$ cat src/rtl/fetch_unit.sv
// rtl/fetch_unit.sv - instruction fetch front end: credit-limited issue, read tracking pipe, return FIFO.
// Optional FETCH_BYPASS_EN presents returning data to decode in the return cycle when the FIFO is empty.
module fetch_unit #(
   parameter int DEPTH   = 4,
   parameter int MEM_LAT = 1
) (
   input  logic        clk,
   input  logic        reset,
   input  logic [15:0] pc_addr,
   output logic        pc_incr,
   input  logic        redirect,
   output logic        mem_rd,
   output logic [15:0] mem_addr,
   input  logic [15:0] mem_rdata,
   output logic [15:0] instr,
   output logic [15:0] instr_pc,
   output logic        instr_valid,
   input  logic        instr_ready
);

   localparam int AW = (DEPTH > 1) ? $clog2(DEPTH) : 1;
   localparam int CW = $clog2(DEPTH + 1);

   logic               r_started;
   logic [MEM_LAT-1:0] r_pv;
   logic [15:0]        r_pa [MEM_LAT];
   logic [15:0]        r_fd [DEPTH];
   logic [15:0]        r_fa [DEPTH];
   logic [AW-1:0]      r_wp;
   logic [AW-1:0]      r_rp;
   logic [CW-1:0]      r_occ;

   int                 w_inflight;
   logic               w_issue;
   logic               w_ret;
   logic [15:0]        w_ret_addr;
   logic               w_empty;
   logic               w_byp;
   logic               w_push;
   logic               w_pop;

   always_comb begin
      w_inflight = 0;
      for (int i = 0; i < MEM_LAT; i++) begin
         w_inflight = w_inflight + int'(r_pv[i]);
      end
   end

   // Credit: buffered plus in-flight reads never exceed FIFO depth, so a return always has room.
   assign w_issue    = r_started && !redirect && ((int'(r_occ) + w_inflight) < DEPTH);
   assign mem_rd     = w_issue;
   assign pc_incr    = w_issue;
   assign mem_addr   = w_issue ? pc_addr : 16'h0000;

   assign w_ret      = r_pv[MEM_LAT-1];
   assign w_ret_addr = r_pa[MEM_LAT-1];
   assign w_empty    = (r_occ == '0);

`ifdef FETCH_BYPASS_EN
   assign w_byp      = w_ret && w_empty && !redirect;
`else
   assign w_byp      = 1'b0;
`endif

   assign instr_valid = !w_empty || w_byp;
   assign w_pop       = !w_empty && instr_ready;
   // A bypassed word taken by decode this cycle is not also written into the FIFO.
   assign w_push      = w_ret && !redirect && !(w_byp && instr_ready);

   always_comb begin
      instr    = 16'h0000;
      instr_pc = 16'h0000;
      if (!w_empty) begin
         instr    = r_fd[r_rp];
         instr_pc = r_fa[r_rp];
      end else if (w_byp) begin
         instr    = mem_rdata;
         instr_pc = w_ret_addr;
      end
   end

   always_ff @(posedge clk or posedge reset) begin
      if (reset) begin
         r_started <= 1'b0;
         r_pv      <= '0;
         r_wp      <= '0;
         r_rp      <= '0;
         r_occ     <= '0;
         for (int i = 0; i < MEM_LAT; i++) begin
            r_pa[i] <= 16'h0000;
         end
         for (int i = 0; i < DEPTH; i++) begin
            r_fd[i] <= 16'h0000;
            r_fa[i] <= 16'h0000;
         end
      end else begin
         r_started <= 1'b1;
         for (int i = MEM_LAT - 1; i > 0; i--) begin
            r_pv[i] <= r_pv[i-1] && !redirect;
            r_pa[i] <= r_pa[i-1];
         end
         r_pv[0] <= w_issue;
         r_pa[0] <= pc_addr;

         // Redirect kills everything buffered; the decode-side pop this cycle already happened.
         if (redirect) begin
            r_wp  <= '0;
            r_rp  <= '0;
            r_occ <= '0;
         end else begin
            if (w_push) begin
               r_fd[r_wp] <= mem_rdata;
               r_fa[r_wp] <= w_ret_addr;
               r_wp       <= r_wp + AW'(1);
            end
            if (w_pop) begin
               r_rp <= r_rp + AW'(1);
            end
            case ({w_push, w_pop})
               2'b10:   r_occ <= r_occ + CW'(1);
               2'b01:   r_occ <= r_occ - CW'(1);
               default: r_occ <= r_occ;
            endcase
         end
      end
   end

endmodule

$ cat config.mk
export PLATFORM = asap7
export DESIGN_NAME = fetch_unit
export DESIGN_NICKNAME = d
export VERILOG_FILES = /design/src/rtl/fetch_unit.sv
export SDC_FILE = /design/constraint.sdc
export NUM_CORES = 1
export LEC_CHECK = 0
export ABC_AREA = 1
export BUFFER_PORTS_ARGS = -buffer_cell BUFx4_ASAP7_75t_R
export CAP_MARGIN = 15
export CORE_AREA = 1 1 15.3 15.5
export CORNER = TC
export CTS_CLUSTER_SIZE = 20
export DETAILED_ROUTE_END_ITERATION = 16
export DIE_AREA = 0 0 16.3 16.5
export PLACE_DENSITY = 0.81
export SYNTH_ARGS = -nofsm -noshare
export SYNTH_HDL_FRONTEND = slang
export SYNTH_SLANG_ARGS = --single-unit
$ cat constraint.sdc
# times in ps, capacitances in fF
create_clock -name clk -period 780 [get_ports clk]
set_clock_uncertainty 10 [all_clocks]
set_input_delay 156 -clock clk [delete_from_list [all_inputs] [get_ports clk]]
set_output_delay 156 -clock clk [all_outputs]
set_load 2 [all_outputs]
==> results by group <==
Drt
  – 1st-iter DRT viols: 133
  – WL M3: 1.03 mm
  – Vias/cell: 6.76
  – Post-DRT Antenna Nets: 0
  – WL/cell: approximately 2 um
  – Via count: 7002
  – WL M2: 710 um
  – Final Routed Wirelength: 2.01 mm
  – DR WL M4: 219 um
  – Highest layer used for signal routing: M5
  – Detailed Routing Iterations Pass 1: 4
  – DRC: 0

Clock network
  – Clk slew on worst S/H paths: 15 ps
  – Clock sink total: about 150
  – CTS Hold Buffers Added: 0
  – CTS Buffer Depth: 2
  – CTS Root Cell: BUFx4
  – # H-tree levels: 4
  – Total CTS buffers: 17
  – Post-CTS Resized: 0
  – Postcts setup bufs: 0
  – Clk Latency, worst-skew pair: 84 ps
  – CTS tree: built

Layout
  – Multi-input gate area: 43.8 sq um
  – Ratio of cells with drive above 1 in the final layout: 22.7%
  – Nets@finish: 954
  – Layout area overhead: 15.5%
  – Number of fill cells: ~1100
  – Fin cells: 1036
  – N_diodes: 0
  – Core Util, Final: 62.6%
  – Register Area: 58.0 sq um

GRT
  – Pin count of the biggest net entering global routing: 117
  – Total Routing Usage GR: a little under a tenth
  – Gr ovfl total: 0
  – Vias in the first global route: 6617
  – First-pass GRT wire length: ~3.2 mm

Logic synthesis
  – Mapped cell area: 111 sq um
  – Ys flop type: DFFASRHQNx1
  – Yosys Warn Count: 1
  – Mean Syn Cell Area: 0.156 sq um
  – Post-synth top area share: a little over half
  – Largest area contributor in the netlist: DFFASRHQNx1
  – Synth Instances: 710
  – Sequential share of the synthesized area: 52.4%
  – Share of flip-flops with an asynchronous set or reset: 100%
  – Synthesis-stage register bit count: 153
  – Synth cell types: 30
  – Commonest cells post-synth: AO21x1, DFFASRHQNx1, NOR2x1
  – Area contributors post-synth: DFFASRHQNx1, AO21x1, NOR2x1, AO21x2, AOI21x1
  – Most common cell in the netlist: AO21x1

Power and ir drop
  – Pwr dens: about 7600 mW/mm^2
  – Power share of the combinational group: between 30% and 40%
  – Tot Pwr: 0.977 mW
  – Sequential Power Share: around 39%
  – Clock power share: 22.3%
  – Lkg Pwr: 89.1 nW
  – Worst-case vdd ir drop: 2360 uV
  – Sw frac: ~32%
  – NetSw: 0.314 mW
  – Internal power: 0.663 mW

Job
  – Max-Cap Viols: 0

Timing
  – Period Utilization, post-route: 71.2%
  – # setup viols final: 0
  – Pins Over Slew Limit: 0
  – Least-Margin Pin Slew: 278 ps
  – Peak Freq: about 1800 MHz
  – RSZ-0062 raised after global routing: no
  – Fin. Hold Viols: 0
  – Final setup TNS: 0 ps
  – Max-slew headroom: 13.2%
  – Minimum clock period: between 500 and 600 ps
  – Final hold slack: 61.5 ps

Critical path
  – Worst setup EP type: primary output
  – Critical path arrival: 390 ps
  – Critical path class: flip-flop to primary output
  – Critical path peak fanout: 32
  – Critical path data required time: 614 ps
  – CP Launch Type: flip-flop

Floorplan
  – I/O Pins: 87
  – Core box area: 204 sq um
  – Starting Density: 54.2%
  – Die height: 16.5 um
  – Die area: approximately 270 sq um
  – Die width: between 15 and 20 um
  – Row cnt: 53

Placement
  – Routability Congestion: 0.532
  – Dpl cells: 1005
  – Buffers on Ports: 86
  – Post-DP HPWL: 1.18 mm

Min path
  – Class of the worst hold path: flip-flop to flip-flop

Run status
  – Status: completed
[cell families after synthesis]
logic type	Yosys count	share of synthesized area (%)
simple gates	170	14.0
compound gates	299	25.4
flops	153	52.4
buf+inv	86	7.99
xor+xnor	1	0.145
other cells	1	0.0395
[critical path, cell delays in order, from the launching register on]
cell,delay (ps)
DFFASRHQNx1,61
INVx1,125
AO21x1,43
AO21x1,19
AOI21x1,14
BUFx4,39
[area by class of cell]
| class | instances | share of cell area, % |
|---|---|---|
| flip-flops and latches | 153 | 45.4 |
| tie cells | 154 | 5.27 |
| inverters | 30 | 1.15 |
| clock inverters | 4 | 0.240 |
| clock buffers | 27 | 3.94 |
| well taps | 106 | 2.42 |
| multi-input cells | 470 | 34.3 |
| repair buffers | 92 | 7.33 |
[final timing paths]
check,slack [ps],cells past startpoint,to,from
min in group asynchronous,86,2,r_fd[32]$_DFFE_PP0P_,reset
max reg2reg,401,7,r_fd[55]$_DFFE_PP0P_,r_pv$_DFF_PP0_
max,224,5,instr_pc[15],r_rp[1]$_DFFE_PP0P_
min reg2reg,61,2,r_fa[31]$_DFFE_PP0P_,r_pa[15]$_DFF_PP0_
min,61,2,r_fa[31]$_DFFE_PP0P_,r_pa[15]$_DFF_PP0_
max in group asynchronous,524,3,r_fd[42]$_DFFE_PP0P_,reset
[layer usage]
layer	vias up	global-route usage, %
M2	3882	20.9
M1	2624	-
M7	-	0
M5	0	2.42
M3	434	19.3
M4	62	2.87
M6	0	0
[state kept, by name, indices dropped and copies added, names as in the netlist]
signal and cells:
r_fa 64, r_fd 64, r_occ 3, r_pa 16, r_pv 1, r_rp 2
r_started 1, r_wp 2
[through the flow]
stage / area [sq um] / setup WS, ps
3_5_place_dp: 122 / 295
6_report: 128 / 224
2_1_floorplan: 117 / 199
3_3_place_gp: 122 / 297
5_1_grt: 128 / 211
4_1_cts: 128 / 227
[layout by cell type, fill, tap and decap left out, types with 2 or more instances in the layout]
master | Yosys | final
AOI21x1 | 35 | 35
DFFASRHQNx1 | 153 | 153
AND3x1 | 2 | 2
BUFx10 | 0 | 20
OAI21x1 | 3 | 3
NOR2x1 | 130 | 130
TIEHIx1 | 1 | 154
INVx2 | 0 | 2
INVx1 | 28 | 25
AO21x1 | 206 | 206
BUFx8 | 0 | 4
BUFx4 | 0 | 87
NAND2x2 | 2 | 2
INVx4 | 0 | 2
BUFx2 | 24 | 2
NAND2x1 | 7 | 7
AO21x2 | 53 | 53
INVx3 | 1 | 4
BUFx3 | 10 | 5
AND2x2 | 21 | 21
[power by group through the flow]
stage / Sequential, mW / Combinational (mW) / Clock [mW]
final: 0.377 / 0.383 / 0.218
after detailed placement: 0.381 / 0.384 / 0
after global placement: 0.380 / 0.381 / 0
after CTS: 0.377 / 0.386 / 0.219
after floorplan: 0.376 / 0.299 / 0
after global routing: 0.381 / 0.401 / 0.227
Power figures use the tool's default switching activity.
